This run uses the ASAP7 PDK with modified .lib files. The gates' delay, capacitance and power values were changed, so the results differ from those of the original ASAP7. The other PDK files (.lef, .gds, wire RC) are unchanged.

===== config.mk =====
export PLATFORM = asap7
export DESIGN_NAME = dma_priority_arbiter
export DESIGN_NICKNAME = d
export VERILOG_FILES = /design/src/rtl/dma_priority_arbiter.sv
export SDC_FILE = /design/constraint.sdc
export NUM_CORES = 1
export LEC_CHECK = 0
export ABC_AREA = 1
export BUFFER_PORTS_ARGS = -buffer_cell BUFx2_ASAP7_75t_R
export CAP_MARGIN = 20
export CORE_MARGIN = 1
export CORE_UTILIZATION = 40
export CORNER = WC
export CTS_BUF_LIST = BUFx16f_ASAP7_75t_R
export CTS_CLUSTER_DIAMETER = 30
export DETAILED_ROUTE_END_ITERATION = 8
export PLACE_DENSITY = 0.69
export SETUP_SLACK_MARGIN = 10.0
export SLEW_MARGIN = 0
export SYNTH_ARGS = -nofsm -noshare
export SYNTH_HDL_FRONTEND = slang
export SYNTH_SLANG_ARGS = --single-unit
export WC_NLDM_LIB_FILES = /design/modified/asap7sc7p5t_AO_RVT_SS_nldm_211120.lib /design/modified/asap7sc7p5t_INVBUF_RVT_SS_nldm_220122.lib /design/modified/asap7sc7p5t_OA_RVT_SS_nldm_211120.lib /design/modified/asap7sc7p5t_SIMPLE_RVT_SS_nldm_211120.lib /design/modified/asap7sc7p5t_SEQ_RVT_SS_nldm_220123.lib

===== constraint.sdc =====
# times in ps, capacitances in fF
create_clock -name CLK -period 380 [get_ports CLK]
set_input_delay 38 -clock CLK [delete_from_list [all_inputs] [get_ports CLK]]
set_output_delay 38 -clock CLK [all_outputs]
set_load 0.5 [all_outputs]

===== src/rtl/dma_priority_arbiter.sv =====
// 8237A-style channel arbiter: resolves hardware/software requests into one locked
// grant, drives VALID_DREQ/DACK during service and maintains the rotation pointer.
module dma_priority_arbiter #(
    parameter int unsigned NCH = 4
) (
    input  logic                     CLK,
    input  logic                     RESET,
    input  logic [NCH-1:0]           DREQ,
    input  logic [NCH-1:0]           maskReg,
    input  logic [NCH-1:0]           reqReg,
    input  logic                     ctrlDisable,
    input  logic                     rotPrio,
    input  logic                     dreqActLow,
    input  logic                     dackActHigh,
    input  logic                     hrq,
    input  logic                     HLDA,
    input  logic                     validDACK,
    input  logic                     tcDone,
    output logic [NCH-1:0]           VALID_DREQ,
    output logic [NCH-1:0]           DACK,
    output logic [$clog2(NCH)-1:0]   grantChan,
    output logic [NCH-1:0]           clrReq,
    output logic [$clog2(NCH)-1:0]   prioPtr
);
    localparam int unsigned PW = $clog2(NCH);

    typedef enum logic [1:0] {IDLE, GRANT, SERVICE, RELEASE} state_t;

    state_t          state, state_nxt;
    logic [NCH-1:0]  eff;
    logic [NCH-1:0]  valid_nxt, dack_nxt, clr_nxt;
    logic [PW-1:0]   grant_nxt, ptr_nxt, winner, idx;
    logic            found, hrq_q, exit_svc;

    assign eff      = ((DREQ ^ {NCH{dreqActLow}}) & ~maskReg) | reqReg;
    assign exit_svc = tcDone | (hrq_q & ~hrq);

    // Scan from the pointer upward; the PW-bit add wraps the index modulo NCH.
    always_comb begin
        winner = prioPtr;
        found  = 1'b0;
        idx    = prioPtr;
        for (int unsigned k = 0; k < NCH; k++) begin
            idx = prioPtr + PW'(k);
            if (!found && eff[idx]) begin
                winner = idx;
                found  = 1'b1;
            end
        end
    end

    always_comb begin
        state_nxt = state;
        valid_nxt = VALID_DREQ;
        grant_nxt = grantChan;
        clr_nxt   = '0;
        ptr_nxt   = rotPrio ? prioPtr : '0;
        dack_nxt  = {NCH{~dackActHigh}};
        case (state)
            IDLE: begin
                if (!ctrlDisable && found) begin
                    state_nxt         = GRANT;
                    grant_nxt         = winner;
                    valid_nxt         = '0;
                    valid_nxt[winner] = 1'b1;
                end
            end
            GRANT: begin
                if (hrq) begin
                    state_nxt = SERVICE;
                end else if (!eff[grantChan]) begin
                    state_nxt = IDLE;
                    valid_nxt = '0;
                end
            end
            SERVICE: begin
                // Release actions are registered on the exit edge so they are visible in RELEASE.
                if (exit_svc) begin
                    state_nxt = RELEASE;
                    valid_nxt = '0;
                    if (tcDone) clr_nxt[grantChan] = 1'b1;
                    if (rotPrio) ptr_nxt = grantChan + PW'(1);
                end else if (HLDA && validDACK) begin
                    dack_nxt[grantChan] = dackActHigh;
                end
            end
            RELEASE: begin
                state_nxt = IDLE;
            end
            default: state_nxt = IDLE;
        endcase
    end

    always_ff @(posedge CLK or posedge RESET) begin
        if (RESET) state <= IDLE;
        else       state <= state_nxt;
    end

    always_ff @(posedge CLK or posedge RESET) begin
        if (RESET) begin
            VALID_DREQ <= '0;
            DACK       <= '1;
            grantChan  <= '0;
            clrReq     <= '0;
            prioPtr    <= '0;
            hrq_q      <= 1'b0;
        end else begin
            VALID_DREQ <= valid_nxt;
            DACK       <= dack_nxt;
            grantChan  <= grant_nxt;
            clrReq     <= clr_nxt;
            prioPtr    <= ptr_nxt;
            hrq_q      <= hrq;
        end
    end
endmodule


===== asap7_excerpts/config.mk =====
# Some lines of asap7/config.mk
# A value set with ?= is a default, which the design's own settings replace.
export DONT_USE_CELLS          = *x1p*_ASAP7* *xp*_ASAP7*
export DONT_USE_CELLS          += SDF* ICG*
export IO_PLACER_H             ?= M4
export IO_PLACER_V             ?= M5
export MIN_ROUTING_LAYER       ?= M2
export MIN_CLK_ROUTING_LAYER   ?= M4
export MAX_ROUTING_LAYER       ?= M7

===== asap7_excerpts/tech.lef =====
# Some lines of asap7/lef/asap7_tech_1x_201209.lef
LAYER M2
  TYPE ROUTING ;
  DIRECTION HORIZONTAL ;
  WIDTH 0.018 ;
  PITCH 0.045 0.036 ;
END M2
LAYER M3
  TYPE ROUTING ;
  DIRECTION VERTICAL ;
  PITCH 0.036 ;
  WIDTH 0.018 ;
END M3
LAYER M4
  TYPE ROUTING ;
  DIRECTION HORIZONTAL ;
  PITCH 0.048 ;
  WIDTH 0.024 ;
END M4
LAYER M5
  TYPE ROUTING ;
  DIRECTION VERTICAL ;
  PITCH 0.048 ;
  WIDTH 0.024 ;
END M5
LAYER M6
  TYPE ROUTING ;
  DIRECTION HORIZONTAL ;
  PITCH 0.064 ;
  WIDTH 0.032 ;
END M6
LAYER M7
  TYPE ROUTING ;
  DIRECTION VERTICAL ;
  PITCH 0.064 ;
  WIDTH 0.032 ;
  TYPE ROUTING ;
  DIRECTION VERTICAL ;
END M7
# Some lines of asap7/lef/asap7sc7p5t_28_R_1x_220121a.lef
SITE asap7sc7p5t
  CLASS CORE ;
  SIZE 0.054 BY 0.270 ;
END asap7sc7p5t

===== asap7_excerpts/setRC.tcl =====
# Some lines of asap7/setRC.tcl
# kohm/um and fF/um, for estimates until the routed wires are extracted.
set_layer_rc -layer M2 -resistance 4.62311E-02 -capacitance 1.84542E-01
set_layer_rc -layer M3 -resistance 3.63251E-02 -capacitance 1.53955E-01
set_layer_rc -layer M4 -resistance 2.03083E-02 -capacitance 1.89434E-01
set_layer_rc -layer M5 -resistance 1.93005E-02 -capacitance 1.71593E-01
set_layer_rc -layer M6 -resistance 1.18619E-02 -capacitance 1.76146E-01
set_layer_rc -layer M7 -resistance 1.25311E-02 -capacitance 1.47030E-01
set_wire_rc -signal -resistance 3.23151E-02 -capacitance 1.73323E-01
set_wire_rc -clock -resistance 5.13971E-02 -capacitance 1.44549E-01

===== asap7_excerpts/modified/cells.lib =====
/* modified .lib (not the original values) */
/* Excerpt of the modified library that the flow read. It holds, for a selection of cell families,
   the type with the most instances after synthesis (run 1). Some cells of the worst setup path
   after layout (run 1) are included. Some of that path's arcs have their delay table, with only the
   index points near the path's slews and loads. Where several tables fit an arc's edges, the
   slowest sets its delay; tables that set no delay on this path are left out. Further tables are
   examples, with their first few index points only. All files have the units and conditions of the
   first. Everything else is left out. */
/* /design/modified/asap7sc7p5t_AO_RVT_SS_nldm_211120.lib (modified) */
library (asap7sc7p5t_AO_RVT_SS_nldm_211120) {
  delay_model : table_lookup;
  capacitive_load_unit (1,ff);
  leakage_power_unit : "1pW";
  time_unit : "1ps";
  voltage_unit : "1V";
  nom_voltage : 0.63;
  lu_table_template (delay_template_7x7_x1) {
    variable_1 : input_net_transition;
    variable_2 : total_output_net_capacitance;
  }
  cell (AOI21x1_ASAP7_75t_R) {
    area : 0.11664;
    leakage_power () {
      value : 2351.4;
    }
    pin (Y) {
      direction : output;
      function : "(!A1 * !B) + (!A2 * !B)";
      timing () {
        related_pin : "A1";
        timing_sense : negative_unate;
        timing_type : combinational;
        cell_rise (delay_template_7x7_x1) {
          index_1 ("5, 10, 20");
          index_2 ("0.36, 0.72, 1.44");
          values ( \
            "10.4787, 12.6173, 16.7351", \
            "11.5131, 13.6673, 17.8447", \
            "13.4706, 15.7299, 19.9294" \
          );
        }
      }
    }
    pin (A1) {
      direction : input;
      capacitance : 1.08092;
      rise_capacitance : 1.07185;
      fall_capacitance : 1.08092;
    }
    pin (A2) {
      direction : input;
      capacitance : 0.92962;
      rise_capacitance : 0.92962;
      fall_capacitance : 0.927258;
    }
    pin (B) {
      direction : input;
      capacitance : 1.11967;
      rise_capacitance : 1.11967;
      fall_capacitance : 1.11745;
    }
  }
}
/* /design/modified/asap7sc7p5t_INVBUF_RVT_SS_nldm_220122.lib (modified) */
library (asap7sc7p5t_INVBUF_RVT_SS_nldm_211120) {
  lu_table_template (delay_template_7x7_x1) {
    variable_1 : input_net_transition;
    variable_2 : total_output_net_capacitance;
  }
  cell (BUFx12f_ASAP7_75t_R) {
    area : 0.26244;
    leakage_power () {
      value : 12446.9;
    }
    pin (Y) {
      direction : output;
      function : "A";
      timing () {
        related_pin : "A";
        timing_sense : positive_unate;
        timing_type : combinational;
        cell_rise (delay_template_7x7_x1) {
          index_1 ("5, 10");
          index_2 ("5.76, 11.52");
          values ( \
            "15.061, 17.8961", \
            "16.431, 19.2669" \
          );
        }
      }
    }
    pin (A) {
      direction : input;
      capacitance : 1.93645;
      rise_capacitance : 1.93645;
      fall_capacitance : 1.93559;
    }
  }
  cell (INVx1_ASAP7_75t_R) {
    area : 0.04374;
    leakage_power () {
      value : 848.59;
    }
    pin (Y) {
      direction : output;
      function : "!A";
    }
    pin (A) {
      direction : input;
      capacitance : 0.422499;
      rise_capacitance : 0.422499;
      fall_capacitance : 0.422022;
    }
  }
  cell (INVx4_ASAP7_75t_R) {
    area : 0.08748;
    pin (Y) {
      direction : output;
      function : "!A";
      timing () {
        related_pin : "A";
        timing_sense : negative_unate;
        timing_type : combinational;
        cell_fall (delay_template_7x7_x1) {
          index_1 ("20, 40");
          index_2 ("2.88, 5.76, 11.52");
          values ( \
            "11.6011, 15.3522, 21.8753", \
            "15.6323, 20.9177, 28.7949" \
          );
        }
      }
    }
    pin (A) {
      direction : input;
      capacitance : 1.58479;
      rise_capacitance : 1.58479;
      fall_capacitance : 1.58339;
    }
  }
}
/* /design/modified/asap7sc7p5t_OA_RVT_SS_nldm_211120.lib (modified) */
library (asap7sc7p5t_OA_RVT_SS_nldm_211120) {
  lu_table_template (delay_template_7x7_x1) {
    variable_1 : input_net_transition;
    variable_2 : total_output_net_capacitance;
  }
  power_lut_template (power_template_7x7_x1) {
    variable_1 : input_transition_time;
    variable_2 : total_output_net_capacitance;
  }
  cell (OAI21x1_ASAP7_75t_R) {
    area : 0.11664;
    leakage_power () {
      value : 2100.13;
    }
    pin (Y) {
      direction : output;
      function : "(!A1 * !A2) + (!B)";
      timing () {
        related_pin : "B";
        timing_sense : negative_unate;
        timing_type : combinational;
        when : "(!A1 * A2)";
        cell_rise (delay_template_7x7_x1) {
          index_1 ("10, 20, 40");
          index_2 ("1.44, 2.88");
          values ( \
            "7.34214, 10.1913", \
            "9.49812, 12.3362", \
            "12.6721, 16.4625" \
          );
        }
      }
      internal_power () {
        related_pin : "B";
        when : "(!A1 * A2)";
        rise_power (power_template_7x7_x1) {
          index_1 ("5, 10");
          index_2 ("0.72, 1.44, 2.88");
          values ( \
            "0.236885, 0.239849, 0.242449", \
            "0.232674, 0.235632, 0.239825" \
          );
        }
      }
    }
    pin (A1) {
      direction : input;
      capacitance : 1.06937;
      rise_capacitance : 1.06937;
      fall_capacitance : 1.05922;
    }
    pin (A2) {
      direction : input;
      capacitance : 0.909342;
      rise_capacitance : 0.909342;
      fall_capacitance : 0.907399;
    }
    pin (B) {
      direction : input;
      capacitance : 1.21426;
      rise_capacitance : 1.21331;
      fall_capacitance : 1.21426;
    }
  }
}
/* /design/modified/asap7sc7p5t_SIMPLE_RVT_SS_nldm_211120.lib (modified) */
library (asap7sc7p5t_SIMPLE_RVT_SS_nldm_211120) {
  lu_table_template (delay_template_7x7_x1) {
    variable_1 : input_net_transition;
    variable_2 : total_output_net_capacitance;
  }
  power_lut_template (power_template_7x7_x1) {
    variable_1 : input_transition_time;
    variable_2 : total_output_net_capacitance;
  }
  cell (AND3x1_ASAP7_75t_R) {
    area : 0.08748;
    leakage_power () {
      value : 2638.65;
    }
    pin (Y) {
      direction : output;
      function : "(A * B * C)";
      timing () {
        related_pin : "A";
        timing_sense : positive_unate;
        timing_type : combinational;
        cell_rise (delay_template_7x7_x1) {
          index_1 ("5, 10, 20");
          index_2 ("0.72, 1.44, 2.88");
          values ( \
            "17.7996, 21.0377, 26.6551", \
            "18.4715, 21.6905, 27.324", \
            "20.0116, 23.24, 28.8696" \
          );
        }
      }
    }
    pin (A) {
      direction : input;
      capacitance : 0.449908;
      rise_capacitance : 0.448578;
      fall_capacitance : 0.449908;
    }
    pin (B) {
      direction : input;
      capacitance : 0.419129;
      rise_capacitance : 0.419129;
      fall_capacitance : 0.411627;
    }
    pin (C) {
      direction : input;
      capacitance : 0.418481;
      rise_capacitance : 0.418481;
      fall_capacitance : 0.409529;
    }
  }
  cell (NAND2x1_ASAP7_75t_R) {
    area : 0.08748;
    leakage_power () {
      value : 1387.06;
    }
    pin (Y) {
      direction : output;
      function : "(!A) + (!B)";
      internal_power () {
        related_pin : "B";
        rise_power (power_template_7x7_x1) {
          index_1 ("5, 10, 20");
          index_2 ("0.72, 1.44");
          values ( \
            "0.136254, 0.140516", \
            "0.130658, 0.135994", \
            "0.126313, 0.129191" \
          );
        }
      }
    }
    pin (A) {
      direction : input;
      capacitance : 0.897152;
      rise_capacitance : 0.897152;
      fall_capacitance : 0.865647;
    }
    pin (B) {
      direction : input;
      capacitance : 0.896711;
      rise_capacitance : 0.896621;
      fall_capacitance : 0.896711;
    }
  }
  cell (NAND2x2_ASAP7_75t_R) {
    area : 0.1458;
    pin (Y) {
      direction : output;
      function : "(!A) + (!B)";
      timing () {
        related_pin : "A";
        timing_sense : negative_unate;
        timing_type : combinational;
        cell_fall (delay_template_7x7_x1) {
          index_1 ("10, 20, 40, 80");
          index_2 ("1.44, 2.88, 5.76");
          values ( \
            "6.67503, 8.49117, 12.0589", \
            "8.11614, 10.0546, 13.6377", \
            "10.1291, 12.4718, 16.5467", \
            "12.8689, 15.9267, 20.9759" \
          );
        }
      }
    }
    pin (A) {
      direction : input;
      capacitance : 1.73748;
      rise_capacitance : 1.73748;
      fall_capacitance : 1.67842;
    }
    pin (B) {
      direction : input;
      capacitance : 1.85362;
      rise_capacitance : 1.85362;
      fall_capacitance : 1.85138;
    }
  }
  cell (NOR2x1_ASAP7_75t_R) {
    area : 0.08748;
    leakage_power () {
      value : 3002.62;
    }
    pin (Y) {
      direction : output;
      function : "(!A * !B)";
    }
    pin (A) {
      direction : input;
      capacitance : 0.799174;
      rise_capacitance : 0.776128;
      fall_capacitance : 0.799174;
    }
    pin (B) {
      direction : input;
      capacitance : 0.812306;
      rise_capacitance : 0.812306;
      fall_capacitance : 0.810841;
    }
  }
  cell (NOR2x2_ASAP7_75t_R) {
    area : 0.1458;
    pin (Y) {
      direction : output;
      function : "(!A * !B)";
      timing () {
        related_pin : "A";
        timing_sense : negative_unate;
        timing_type : combinational;
        cell_fall (delay_template_7x7_x1) {
          index_1 ("20, 40");
          index_2 ("1.44, 2.88, 5.76");
          values ( \
            "12.311, 14.9285, 19.9994", \
            "16.6734, 20.0341, 25.4645" \
          );
        }
      }
    }
    pin (A) {
      direction : input;
      capacitance : 1.53861;
      rise_capacitance : 1.49476;
      fall_capacitance : 1.53861;
    }
    pin (B) {
      direction : input;
      capacitance : 1.63814;
      rise_capacitance : 1.63814;
      fall_capacitance : 1.636;
    }
  }
  cell (OR3x1_ASAP7_75t_R) {
    area : 0.08748;
    leakage_power () {
      value : 1345.95;
    }
    pin (Y) {
      direction : output;
      function : "(A) + (B) + (C)";
      timing () {
        related_pin : "A";
        timing_sense : positive_unate;
        timing_type : combinational;
        cell_rise (delay_template_7x7_x1) {
          index_1 ("5, 10");
          index_2 ("0.72, 1.44, 2.88");
          values ( \
            "13.0905, 16.4068, 22.7616", \
            "14.2773, 17.6099, 23.9945" \
          );
        }
      }
    }
    pin (A) {
      direction : input;
      capacitance : 0.587622;
      rise_capacitance : 0.587622;
      fall_capacitance : 0.58683;
    }
    pin (B) {
      direction : input;
      capacitance : 0.546666;
      rise_capacitance : 0.539611;
      fall_capacitance : 0.546666;
    }
    pin (C) {
      direction : input;
      capacitance : 0.547224;
      rise_capacitance : 0.537664;
      fall_capacitance : 0.547224;
    }
  }
  cell (TIEHIx1_ASAP7_75t_R) {
    area : 0.04374;
    leakage_power () {
      value : 1.9862;
    }
    pin (H) {
      direction : output;
      function : "1";
    }
  }
  cell (XOR2x1_ASAP7_75t_R) {
    area : 0.17496;
    pin (Y) {
      direction : output;
      function : "(A * !B) + (!A * B)";
      timing () {
        related_pin : "A";
        timing_sense : positive_unate;
        timing_type : combinational;
        when : "!B";
        cell_rise (delay_template_7x7_x1) {
          index_1 ("5, 10, 20");
          index_2 ("1.44, 2.88");
          values ( \
            "19.0671, 25.1979", \
            "20.2145, 26.342", \
            "22.4764, 28.5804" \
          );
        }
      }
    }
    pin (A) {
      direction : input;
      capacitance : 1.3372;
      rise_capacitance : 1.3372;
      fall_capacitance : 1.32171;
    }
    pin (B) {
      direction : input;
      capacitance : 1.34451;
      rise_capacitance : 1.34451;
      fall_capacitance : 1.30043;
    }
  }
  cell (XOR2x2_ASAP7_75t_R) {
    area : 0.16038;
    leakage_power () {
      value : 5266.45;
    }
    pin (Y) {
      direction : output;
      function : "(A * !B) + (!A * B)";
    }
    pin (A) {
      direction : input;
      capacitance : 0.804892;
      rise_capacitance : 0.744332;
      fall_capacitance : 0.804892;
    }
    pin (B) {
      direction : input;
      capacitance : 0.856098;
      rise_capacitance : 0.856098;
      fall_capacitance : 0.848494;
    }
  }
}
/* /design/modified/asap7sc7p5t_SEQ_RVT_SS_nldm_220123.lib (modified) */
library (asap7sc7p5t_SEQ_RVT_SS_nldm_220123) {
  lu_table_template (delay_template_7x7) {
    variable_1 : input_net_transition;
    variable_2 : total_output_net_capacitance;
  }
  power_lut_template (passive_power_template_7x1) {
    variable_1 : input_transition_time;
  }
  cell (DFFASRHQNx1_ASAP7_75t_R) {
    area : 0.37908;
    leakage_power () {
      value : 6326.94;
    }
    pin (QN) {
      direction : output;
      function : "IQN";
      timing () {
        related_pin : "CLK";
        timing_sense : non_unate;
        timing_type : rising_edge;
        cell_fall (delay_template_7x7) {
          index_1 ("5, 10");
          index_2 ("2.88, 5.76, 11.52");
          values ( \
            "83.1152, 99.5552, 125.688", \
            "84.6, 101.029, 127.19" \
          );
        }
      }
    }
    pin (CLK) {
      direction : input;
      capacitance : 0.347186;
      rise_capacitance : 0.347186;
      fall_capacitance : 0.346717;
      internal_power () {
        when : "(!D * !RESETN * !SETN * !QN)";
        rise_power (passive_power_template_7x1) {
          index_1 ("5, 10");
          values ( \
            "0.208023, 0.206482" \
          );
        }
      }
    }
    pin (D) {
      direction : input;
      capacitance : 0.422249;
      rise_capacitance : 0.422249;
      fall_capacitance : 0.417354;
    }
    pin (RESETN) {
      direction : input;
      capacitance : 0.56322;
      rise_capacitance : 0.56322;
      fall_capacitance : 0.560853;
    }
    pin (SETN) {
      direction : input;
      capacitance : 0.821128;
      rise_capacitance : 0.821128;
      fall_capacitance : 0.82072;
    }
    ff (IQN,IQNN) {
      clear : "!SETN";
      clocked_on : "CLK";
      next_state : "!D";
      preset : "!RESETN";
    }
  }
}

Results with the modified .lib:
### Use of the excerpt's cells after synthesis (run 1)

Instances and area:

| library cell | count | area (um^2) |
|---|---|---|
| INVx1 | 31 | 1.356 |
| OAI21x1 | 22 | 2.566 |
| NAND2x1 | 22 | 1.925 |
| DFFASRHQNx1 | 19 | 7.203 |
| AND3x1 | 9 | 0.787 |
| NAND2x2 | 8 | 1.166 |
| NOR2x1 | 6 | 0.525 |
| XOR2x2 | 5 | 0.802 |
| OR3x1 | 4 | 0.350 |
| BUFx12f | 3 | 0.787 |
| NOR2x2 | 2 | 0.292 |
| INVx4 | 2 | 0.175 |
| XOR2x1 | 1 | 0.175 |
| AOI21x1 | 1 | 0.117 |
| TIEHIx1 | 1 | 0.044 |
| other types (12) | 39 | 4.957 |
| total | 175 | 23.226 |

### Worst setup path after layout (run 1), arc by arc

Extracted parasitics: loads include the wires, and delays are computed at the effective capacitance, not at the whole load.

| start of the path | value |
|---|---|
| kind | flip-flop to flip-flop |
| clock arrival at the launching flip-flop | 34.7 ps |

Arcs:

| library cell | pins | transitions | wire delay to the input (ps) | input slew (ps) | output load (fF) | arc delay (ps) |
|---|---|---|---|---|---|---|
| DFFASRHQNx1 | CLK->QN | rise->fall | 0.0 | 9.9 | 4.61 | 94.3 |
| XOR2x2 | B->Y | fall->rise | 0.2 | 64.0 | 7.18 | 55.1 |
| INVx4 | A->Y | rise->fall | 1.0 | 39.6 | 3.63 | 16.7 |
| OAI21x1 | B->Y | fall->rise | 0.2 | 17.8 | 1.83 | 9.8 |
| NAND2x2 | A->Y | rise->fall | 0.2 | 21.9 | 2.44 | 9.5 |
| NAND2x1 | B->Y | fall->rise | 0.4 | 10.8 | 1.47 | 10.8 |
| XOR2x1 | A->Y | rise->rise | 0.1 | 17.7 | 1.57 | 22.5 |
| NOR2x2 | A->Y | rise->fall | 0.1 | 26.0 | 1.91 | 14.5 |
| OAI21x1 | A2->Y | fall->rise | 0.1 | 14.2 | 3.06 | 19.0 |
| OA21x2 | B->Y | rise->rise | 0.1 | 32.5 | 0.53 | 20.4 |

| at the end point | value |
|---|---|
| data arrival time | 309.7 ps |
| required time | 391.0 ps |
| slack | 81.3 ps |

Results with the modified .lib:
==> impl_metrics.env, run 1 <==
export IMPL_grt_overflow=0
export IMPL_final_hold_viol_count=0
export IMPL_drive_gt1_share_pct=37.9
export IMPL_yosys_warnings=1
export IMPL_drc=0
export IMPL_drt_m2_wl_um=144
export IMPL_ios=38
export IMPL_m3_usage_pct=11.6
export IMPL_slowest_delay_ps=94
export IMPL_antenna_left=0
export IMPL_cts_htree_levels=1
export IMPL_cts_tree="built"
export IMPL_mostFrequentLayoutCells="BUFx2, INVx1, OAI21x1, NAND2x1"
export IMPL_synth_distinct_cells=27
export IMPL_period_minus_slack_ps=299
export IMPL_grtUsagem4_pct=1.92
export IMPL_core_um2=55.1
export IMPL_grt_first_pass_wirelength_um=666
export IMPL_ir_drop_mv=2.69
export IMPL_critical_path_slowest_cell="DFFASRHQNx1"
export IMPL_required_ps=391
export IMPL_critPathArrivalTime_ps=310
export IMPL_cts_max_path_buffers=2
export IMPL_holdBufCountCts=0
export IMPL_diodes=0
export IMPL_cts_sinks=19
export IMPL_status="complete, no violations"
export IMPL_cts_resized=0
export IMPL_syn_area_per_cell_um2=0.133
export IMPL_wl_um=384
export IMPL_power_mw=0.282
export IMPL_wl_m3_um=191
export IMPL_place_congestion=0.518
export IMPL_synthCells=175
export IMPL_area_growth_pct=23.3
export IMPL_ys_seq_area_share_pct=31.0
export IMPL_fmaxAchievable_mhz=3350
export IMPL_routedWlPerCell_um=1.34
export IMPL_nets=255
export IMPL_synth_area_um2=23.2
export IMPL_critPathKind="register to register"
export IMPL_dieArea_um2=92.5
export IMPL_maxSlewHeadroom_pct=37.6
export IMPL_synth_seq_cells=19
export IMPL_critPathMaxFanout=6
export IMPL_p_per_area_nw_per_um2=9840
export IMPL_vias=1509
export IMPL_cts_setup_buffers=0
export IMPL_clock_latency_ps=35
export IMPL_leakage_nw=400
export IMPL_cpMostUsedCell="OAI21x1"
export IMPL_worst_setup_path_start_kind="register"
export IMPL_wl_m4_um=31
export IMPL_slew_viol_final=0
export IMPL_grt_max_degree=20
export IMPL_start_util_pct=42.1
export IMPL_cts_root_buf="BUFx16f"
export IMPL_fin_tns_setup_ps=0
export IMPL_busiest_layer="M2"
export IMPL_grt_usage_pct=5.74
export IMPL_r2r_setup_slack_ps=81
export IMPL_clk_pin_slew_worst_paths_ps=10
export IMPL_finalNonFillerCells=286
export IMPL_via_per_inst=5.28
export IMPL_fin_skew_ps=1.25
export IMPL_dp_hpwl_um=333
export IMPL_portBuffers=37
export IMPL_final_common_cell="BUFx2"
export IMPL_dr_first_iter_drc_count=23
export IMPL_fp_dieH_um=9.62
export IMPL_rows=27
export IMPL_worstPathCellList="XOR2x2 -> INVx4 -> OAI21x1 -> NAND2x2 -> NAND2x1 -> XOR2x1 -> NOR2x2 -> OAI21x1 -> OA21x2"
export IMPL_grt_pass1_vias=1461
export IMPL_placed_cells=282
export IMPL_hold_class="primary input to register"
export IMPL_rsz0062_at_grt="no"
export IMPL_cts_made_buffers=3
export IMPL_cap_viol_max_count=0
export IMPL_cp_end_kind="register"
export IMPL_die_w_um=9.62
export IMPL_period_share_pct=78.6
export IMPL_setup_violations=0
export IMPL_tightest_slew_ps=200
export IMPL_first_pass_iters=3
export IMPL_use_m2_pct=12.4
## sequential cells by signal, indices dropped and copies added, names as in the netlist
signal,flops
clrReq,4
VALID_DREQ,4
hrq_q,1
DACK,4
grantChan,2
state,2
prioPtr,2
## Yosys cell counts, drive strengths merged
master	n	area share (%)
AND4	1	0.44
NAND3	10	8.6
XOR2	6	4.2
BUF	4	3.7
INV	39	8.2
OAI21	22	11
OA211	1	0.50
AND3	9	3.4
AOI21	1	0.50
OAI22	1	0.63
AO21	1	0.38
DFFASRHQN	19	31
OR3	4	1.5
AND2	13	6.7
OA21	5	2.2
NOR2	8	3.5
TIEHI	1	0.19
NAND2	30	13
## critical path: cells and delay by family, from the launching register on
kind	cells	cell delay (ps)
flip-flops	1	94
AND/OR/NAND/NOR	3	35
buffers and inverters	1	17
AO/OA/AOI/OAI	3	49
XOR/XNOR	2	78
## logic make-up (layout without fill, tap and decap cells)
logic type / Yosys count / after routing / synth area share (%)
AO/OA/AOI/OAI: 31 / 31 / 15.3
XOR/XNOR: 6 / 6 / 4.21
buffers and inverters: 43 / 82 / 11.9
flip-flops: 19 / 19 / 31.0
other: 1 / 19 / 0.188
AND/OR/NAND/NOR: 75 / 75 / 37.4
## report_power, final
| group | leakage (nW) | internal [mW] | total (mW) | switching [mW] |
|---|---|---|---|---|
| Sequential | 64.1 | 0.0514 | 0.0611 | 0.00955 |
| Clock | 24.6 | 0.0571 | 0.0732 | 0.0160 |
| Combinational | 311 | 0.0622 | 0.148 | 0.0850 |
| Total | 400 | 0.171 | 0.282 | 0.111 |
## stage by stage
step / utilization [%] / setup WS (ps) / hold WS [ps] / area [um^2]
floorplan: - / 94.6 / 22.9 / 24.0
global placement: 50.1 / 83.1 / 47.3 / 27.6
detailed placement: 50.1 / 81.0 / 47.2 / 27.6
CTS: 52.0 / 79.6 / 9.97 / 28.6
global route: 52.0 / 71.0 / 10.9 / 28.6
finish: 52.0 / 81.3 / 10.6 / 28.6
## cell type report
type	count	area, um^2
inverters	39	1.91
repair buffers	39	2.87
clock inverters	1	0.0729
clock buffers	3	0.962
multi-input cells	112	13.2
fillers	312	26.5
tie cells	19	0.831
flip-flops and latches	19	7.20
well taps	54	1.57
## routing by layer
metal  share of wire [%]  up-vias
M2                    38      797
M7                     0        -
M6                     0        0
M5                   4.2        0
M4                   8.1       18
M1                     -      629
M3                    50       65
## final timing paths
path                                    start            end  depth (start not counted)
worst min-delay path                      hrq          hrq_q                          1
worst max-delay path               prioPtr[0]   grantChan[0]                          9
max in group asynchronous               RESET        DACK[0]                          2
min in group asynchronous               RESET      clrReq[3]                          2
worst max register to register     prioPtr[0]   grantChan[0]                          9
worst min register to register  VALID_DREQ[0]  VALID_DREQ[0]                          3
(Power assumes the default switching activity.)
==> inputs of run 2 (changes only) <==
--- a/config.mk
+++ b/config.mk
@@ -14,7 +14,7 @@
 export CTS_BUF_LIST = BUFx16f_ASAP7_75t_R
 export CTS_CLUSTER_DIAMETER = 30
 export DETAILED_ROUTE_END_ITERATION = 8
-export PLACE_DENSITY = 0.69
+export PLACE_DENSITY = 0.71
 export SETUP_SLACK_MARGIN = 10.0
 export SLEW_MARGIN = 0
 export SYNTH_ARGS = -nofsm -noshare
==> constraint.sdc (replaced) <==
# times in ps, capacitances in fF
create_clock -name CLK -period 270 [get_ports CLK]
set_input_delay 27 -clock CLK [delete_from_list [all_inputs] [get_ports CLK]]
set_output_delay 27 -clock CLK [all_outputs]
set_load 0.5 [all_outputs]
Results with the modified .lib:
==> run 2 against run 1 <==
  * The run now ends with negative setup slack unresolved
  * Clock skew about the same
  * Routed wire length is 2.3% lower
  * Sequential share of layout area decreased by 1.2 points
  * Via count increased by 4.9%
  * Die area did not move
  * Hold slack got worse by 9.7 ps
  * Total power is 51% higher
  * Design area is 5.0% higher
  * Maximum frequency increased by 4.6%
  * Utilization is 2.6 points higher
  * Non-clock buffer count rose by 15
  * Largest cell class unchanged
==> impl_metrics.env, run 2 (synthesis gave the netlist of run 1 again) <==
export IMPL_drive_gt1_share_pct=42.1
export IMPL_critPathTopFamily="flip-flops"
export IMPL_timing_rr_start="prioPtr[0]"
export IMPL_ios=38
export IMPL_timing_final_ws_setup_ps=-15.7
export IMPL_required_ps=280
export IMPL_core_um2=55.1
export IMPL_routedWlPerCell_um=1.25
export IMPL_p_sw_mw=0.159
export IMPL_critPathArrivalTime_ps=296
export IMPL_critical_path_slowest_cell="DFFASRHQNx1"
export IMPL_place_congestion=0.521
export IMPL_p_seq_share_pct=18.8
export IMPL_cp_end_kind="register"
export IMPL_cts_max_path_buffers=2
export IMPL_wl_um=375
export IMPL_period_share_pct=106
export IMPL_setup_violations=7
export IMPL_internal_power_mw=0.266
export IMPL_tightest_slew_ps=67.4
export IMPL_clock_latency_ps=34
export IMPL_holdBufCountCts=0
export IMPL_grt_pass1_vias=1510
export IMPL_fillerInstances=292
export IMPL_slowest_delay_ps=89
export IMPL_fin_skew_ps=1.21
export IMPL_worst_setup_path_start_kind="register"
export IMPL_dr_first_iter_drc_count=9
export IMPL_drc=0
export IMPL_startpoint="prioPtr[0]"
export IMPL_dieArea_um2=92.5
export IMPL_diodes=0
export IMPL_multi_input_comb_area_um2=13.3
export IMPL_first_pass_iters=2
export IMPL_cts_root_buf="BUFx16f"
export IMPL_wl_m3_um=176
export IMPL_r2r_end="grantChan[0]"
export IMPL_largestRegisters="DACK: 4 flops, VALID_DREQ: 4 flops, clrReq: 4 flops"
export IMPL_leakage_nw=435
export IMPL_period_minus_slack_ps=286
export IMPL_grt_max_degree=20
export IMPL_slew_viol_final=0
export IMPL_critPathMaxFanout=5
export IMPL_fin_tns_setup_ps=-82.9
export IMPL_cts_made_buffers=3
export IMPL_rows=27
export IMPL_r2r_setup_slack_ps=-16
export IMPL_final_hold_viol_count=0
export IMPL_rsz0062_at_grt="yes"
export IMPL_grt_first_pass_wirelength_um=633
export IMPL_cts_sinks=19
export IMPL_status="complete, but fails checks"
export IMPL_fmaxAchievable_mhz=3500
export IMPL_maxSlewHeadroom_pct=79.0
export IMPL_nets=270
export IMPL_final_common_cell="BUFx2"
export IMPL_violations="negative setup slack"
export IMPL_grt_usage_pct=5.36
export IMPL_hold_class="primary input to register"
export IMPL_p_sw_share_pct=37.5
export IMPL_cap_viol_max_count=0
export IMPL_mostFrequentLayoutCells="BUFx2, INVx1, OAI21x1, NAND2x1"
export IMPL_cts_tree="built"
export IMPL_area_growth_pct=29.4
export IMPL_cp_num_cells=9
export IMPL_ir_drop_mv=4.14
export IMPL_worstPathCellList="XOR2x2 -> INVx4 -> NAND3x2 -> NAND2x2 -> AND3x1 -> AND2x4 -> NOR2x2 -> OAI21x1 -> OA21x2"
export IMPL_regArea_um2=7.20
export IMPL_fp_dieH_um=9.62
export IMPL_r2r_cells=9
export IMPL_pre_cts_ws_ps=-14.8
export IMPL_cts_htree_levels=1
export IMPL_vias=1583
export IMPL_portBuffers=37
export IMPL_utilization_pct=54.6
export IMPL_die_w_um=9.62
export IMPL_grt_overflow=0
export IMPL_clk_pin_slew_worst_paths_ps=10
export IMPL_dp_hpwl_um=327
export IMPL_crit_buf_inv=1
export IMPL_antenna_left=0
export IMPL_via_per_inst=5.26
export IMPL_clkPwrFrac_pct=24.1
export IMPL_wl_m4_um=48
export IMPL_start_util_pct=42.1
export IMPL_drt_m2_wl_um=141
export IMPL_p_per_area_nw_per_um2=14100
export IMPL_comb_power_share_pct=57.1
export IMPL_cp_endpoint="grantChan[0]"
export IMPL_critPathKind="register to register"
## run 2: changes by cell type in the layout (fill, tap and decap cells not counted), sizes merged
cell / delta
BUF: +15
## run 2: worst reg2reg max path: cells and delay by family (launching register included)
family	cells	stage delay [ps]
AO/OA/AOI/OAI	2	39
XOR/XNOR	1	44
AND/OR/NAND/NOR	5	72
flip-flops	1	89
buffers and inverters	1	16
## run 2: how the worst min path moves through the flow
stage,start,end,slack (ps),cells after the start
after global routing,hrq,hrq_q,0.05,1
after CTS,hrq,hrq_q,0.2,1
final,hrq,hrq_q,0.9,1
after floorplan,hrq,hrq_q,12,0
after global placement,hrq,hrq_q,37,1
after detailed placement,hrq,hrq_q,37,1
## run 2: stage by stage
step                hold WS, ps  cells  instance area (um^2)  total power, mW
floorplan                  11.9    193                  24.0            0.268
global placement           36.8    295                  28.7            0.314
detailed placement         36.9    295                  28.7            0.316
CTS                       0.228    301                  30.0            0.425
global route             0.0538    301                  30.1            0.441
finish                    0.904    301                  30.1            0.425
## run 2: final cells by class
class	instances	area share, %
Multi-Input combinational cell	112	44.1
Timing Repair Buffer	54	14.1
Clock buffer	3	3.20
Tie cell	19	2.76
Inverter	39	6.35
Sequential cell	19	24.0
Clock inverter	1	0.242
Tap cell	54	5.24
## run 2: power groups by stage
stage / clock, mW / combinational (mW) / sequential, mW
6_report: 0.102 / 0.243 / 0.0799
5_1_grt: 0.105 / 0.255 / 0.0808
4_1_cts: 0.103 / 0.243 / 0.0799
3_5_place_dp: 0 / 0.236 / 0.0803
3_3_place_gp: 0 / 0.234 / 0.0800
2_1_floorplan: 0 / 0.187 / 0.0808
## run 2: timing repair
action                     in CTS  in global routing
gates resized for setup         1                  1
pin swaps                       7                  6
setup endpoints to repair       7                  7
setup buffers                   2                  0
## run 2: layer usage
layer  global-route usage (%)  part of all wire (%)  vias to the layer above
M6                          0                     0                        0
M3                       10.2                    47                       89
M5                       1.81                   2.7                        0
M4                       2.01                    13                        9
M2                       12.2                    38                      826
M1                          -                     -                      659
M7                          0                     0                        -
==> inputs of run 3 (changes only) <==
--- a/config.mk
+++ b/config.mk
@@ -15,6 +15,7 @@
 export CTS_CLUSTER_DIAMETER = 30
 export DETAILED_ROUTE_END_ITERATION = 8
 export PLACE_DENSITY = 0.71
+export RECOVER_POWER = 50
 export SETUP_SLACK_MARGIN = 10.0
 export SLEW_MARGIN = 0
 export SYNTH_ARGS = -nofsm -noshare
Results with the modified .lib:
==> run 3 against run 2 <==
  * The run still ends with negative setup slack unresolved
  * Highest routed layer unchanged
  * Maximum frequency stayed put
  * Routed wire length stayed put
  * Largest power group unchanged
  * Clock skew stayed put
  * Clock power hardly changed
  * Sequential share of layout area hardly changed
==> impl_metrics.env, run 3 (synthesis gave the netlist of run 1 again) <==
export IMPL_nets=270
export IMPL_cp_end_kind="register"
export IMPL_wl_um=375
export IMPL_portBuffers=37
export IMPL_grt_first_pass_wirelength_um=633
export IMPL_slew_viol_final=0
export IMPL_leakage_nw=435
export IMPL_status="complete, but fails checks"
export IMPL_utilization_pct=54.5
export IMPL_dieArea_um2=92.5
export IMPL_tightest_slew_ps=80.8
export IMPL_worst_setup_path_start_kind="register"
export IMPL_hold_class="primary input to register"
export IMPL_timing_rr_start="prioPtr[0]"
export IMPL_violations="negative setup slack"
export IMPL_clk_pin_slew_worst_paths_ps=10
export IMPL_routedWlPerCell_um=1.25
export IMPL_worstPathCellList="XOR2x2 -> INVx4 -> NAND3x2 -> NAND2x2 -> AND3x1 -> AND2x4 -> NOR2x2 -> OAI21x1 -> OA21x2"
export IMPL_fin_skew_ps=1.21
export IMPL_ir_drop_mv=4.14
export IMPL_cts_sinks=19
export IMPL_core_um2=55.1
export IMPL_wl_m4_um=48
export IMPL_place_congestion=0.521
export IMPL_slowest_delay_ps=89
export IMPL_crit_buf_inv=1
export IMPL_grt_overflow=0
export IMPL_wl_m3_um=176
export IMPL_final_hold_viol_count=0
export IMPL_mostFrequentLayoutCells="BUFx2, INVx1, OAI21x1, NAND2x1"
export IMPL_cts_made_buffers=3
export IMPL_drive_gt1_share_pct=42.1
export IMPL_cts_tree="built"
export IMPL_vias=1583
export IMPL_fp_dieH_um=9.62
export IMPL_critPathMaxFanout=5
export IMPL_critPathKind="register to register"
export IMPL_worstHoldStart="hrq"
export IMPL_critPathTopFamily="flip-flops"
export IMPL_start_util_pct=42.1
export IMPL_cap_viol_max_count=0
export IMPL_grt_max_degree=20
export IMPL_cts_htree_levels=1
export IMPL_area_growth_pct=29.4
export IMPL_maxSlewHeadroom_pct=74.7
export IMPL_grt_pass1_vias=1510
export IMPL_period_share_pct=106
export IMPL_final_cell_area_um2=30.0
export IMPL_cts_root_buf="BUFx16f"
export IMPL_die_w_um=9.62
export IMPL_fmaxAchievable_mhz=3500
export IMPL_final_common_cell="BUFx2"
export IMPL_critical_path_slowest_cell="DFFASRHQNx1"
export IMPL_r2r_setup_slack_ps=-16
export IMPL_cts_max_path_buffers=2
export IMPL_dr_first_iter_drc_count=9
export IMPL_first_pass_iters=2
export IMPL_largestRegisters="DACK: 4 flops, VALID_DREQ: 4 flops, clrReq: 4 flops"
export IMPL_diodes=0
export IMPL_rsz0062_at_grt="yes"
export IMPL_drt_m2_wl_um=141
export IMPL_whs_path_depth=1
export IMPL_ios=38
export IMPL_antenna_left=0
export IMPL_r2r_cells=9
export IMPL_critPathArrivalTime_ps=296
export IMPL_required_ps=280
export IMPL_holdBufCountCts=0
export IMPL_place_area_um2=28.7
export IMPL_holdPathEnd="hrq_q"
export IMPL_p_per_area_nw_per_um2=14100
export IMPL_r2r_end="grantChan[0]"
export IMPL_grt_usage_pct=5.36
export IMPL_period_minus_slack_ps=286
export IMPL_rows=27
export IMPL_drc=0
export IMPL_timing_final_ws_setup_ps=-15.7
export IMPL_clock_latency_ps=34
export IMPL_dp_hpwl_um=327
export IMPL_via_per_inst=5.26
export IMPL_setup_violations=7
## run 3: cell count changes in the layout (fill, tap and decap cells not counted)
cell | previous run | this run
BUFx3 | 16 | 15
BUFx2 | 37 | 38
## run 3: timing repair
action | in CTS | in global routing
endpoints found under the setup margin | 7 | 7
hold endpoints to repair | 0 | 0
gates resized for setup | 1 | 1
setup buffers | 2 | 0
pin swaps | 7 | 6
## run 3: worst max path at each step
stage	startpoint	end	slack (ps)	cells after the start
2_1_floorplan	prioPtr[0]	grantChan[0]	-14	10
3_3_place_gp	prioPtr[0]	grantChan[0]	-12	10
3_5_place_dp	prioPtr[0]	grantChan[0]	-15	10
4_1_cts	prioPtr[0]	grantChan[0]	-16	9
5_1_grt	prioPtr[0]	grantChan[0]	-23	9
6_report	prioPtr[0]	grantChan[0]	-16	9
## run 3: routing by layer
metal	track usage (%)	vias to the layer above	share of wire (%)
M7	0	-	0
M6	0	0	0
M1	-	659	-
M5	1.81	0	2.7
M3	10.2	89	47
M4	2.01	9	13
M2	12.2	826	38
## run 3: area by class of cell
| type | count | area [um^2] |
|---|---|---|
| timing repair buffer | 54 | 4.23 |
| tie | 19 | 0.831 |
| sequential | 19 | 7.20 |
| multi-input combinational | 112 | 13.3 |
| tap | 54 | 1.57 |
| fill | 291 | 25.1 |
| inverter | 39 | 1.91 |
| clock buffer | 3 | 0.962 |
| clock inverter | 1 | 0.0729 |
## run 3: metrics by stage
step | setup TNS [ps] | setup WS (ps) | hold WS, ps | cells | power, mW
2_1_floorplan | -71.7 | -14.0 | 11.9 | 193 | 0.268
4_1_cts | -78.7 | -16.0 | 0.228 | 301 | 0.425
3_5_place_dp | -68.6 | -14.8 | 36.9 | 295 | 0.316
5_1_grt | -141 | -23.3 | 0.0538 | 301 | 0.441
6_report | -82.9 | -15.7 | 0.904 | 301 | 0.425
3_3_place_gp | -51.9 | -11.8 | 36.8 | 295 | 0.314
## run 3: worst register-to-register path, stage by stage, from the launching register on
cell and delay [ps]:
DFFASRHQNx1 89, XOR2x2 44, INVx4 16, NAND3x2 10, NAND2x2 11, AND3x1 23
AND2x4 18, NOR2x2 10, OAI21x1 18, OA21x2 21
## run 3: where the power goes
group | switching [mW] | internal, mW | leakage [nW]
sequential | 0.00747 | 0.0724 | 64.1
clock | 0.0219 | 0.0804 | 24.6
combinational | 0.130 | 0.113 | 346
total | 0.159 | 0.265 | 435
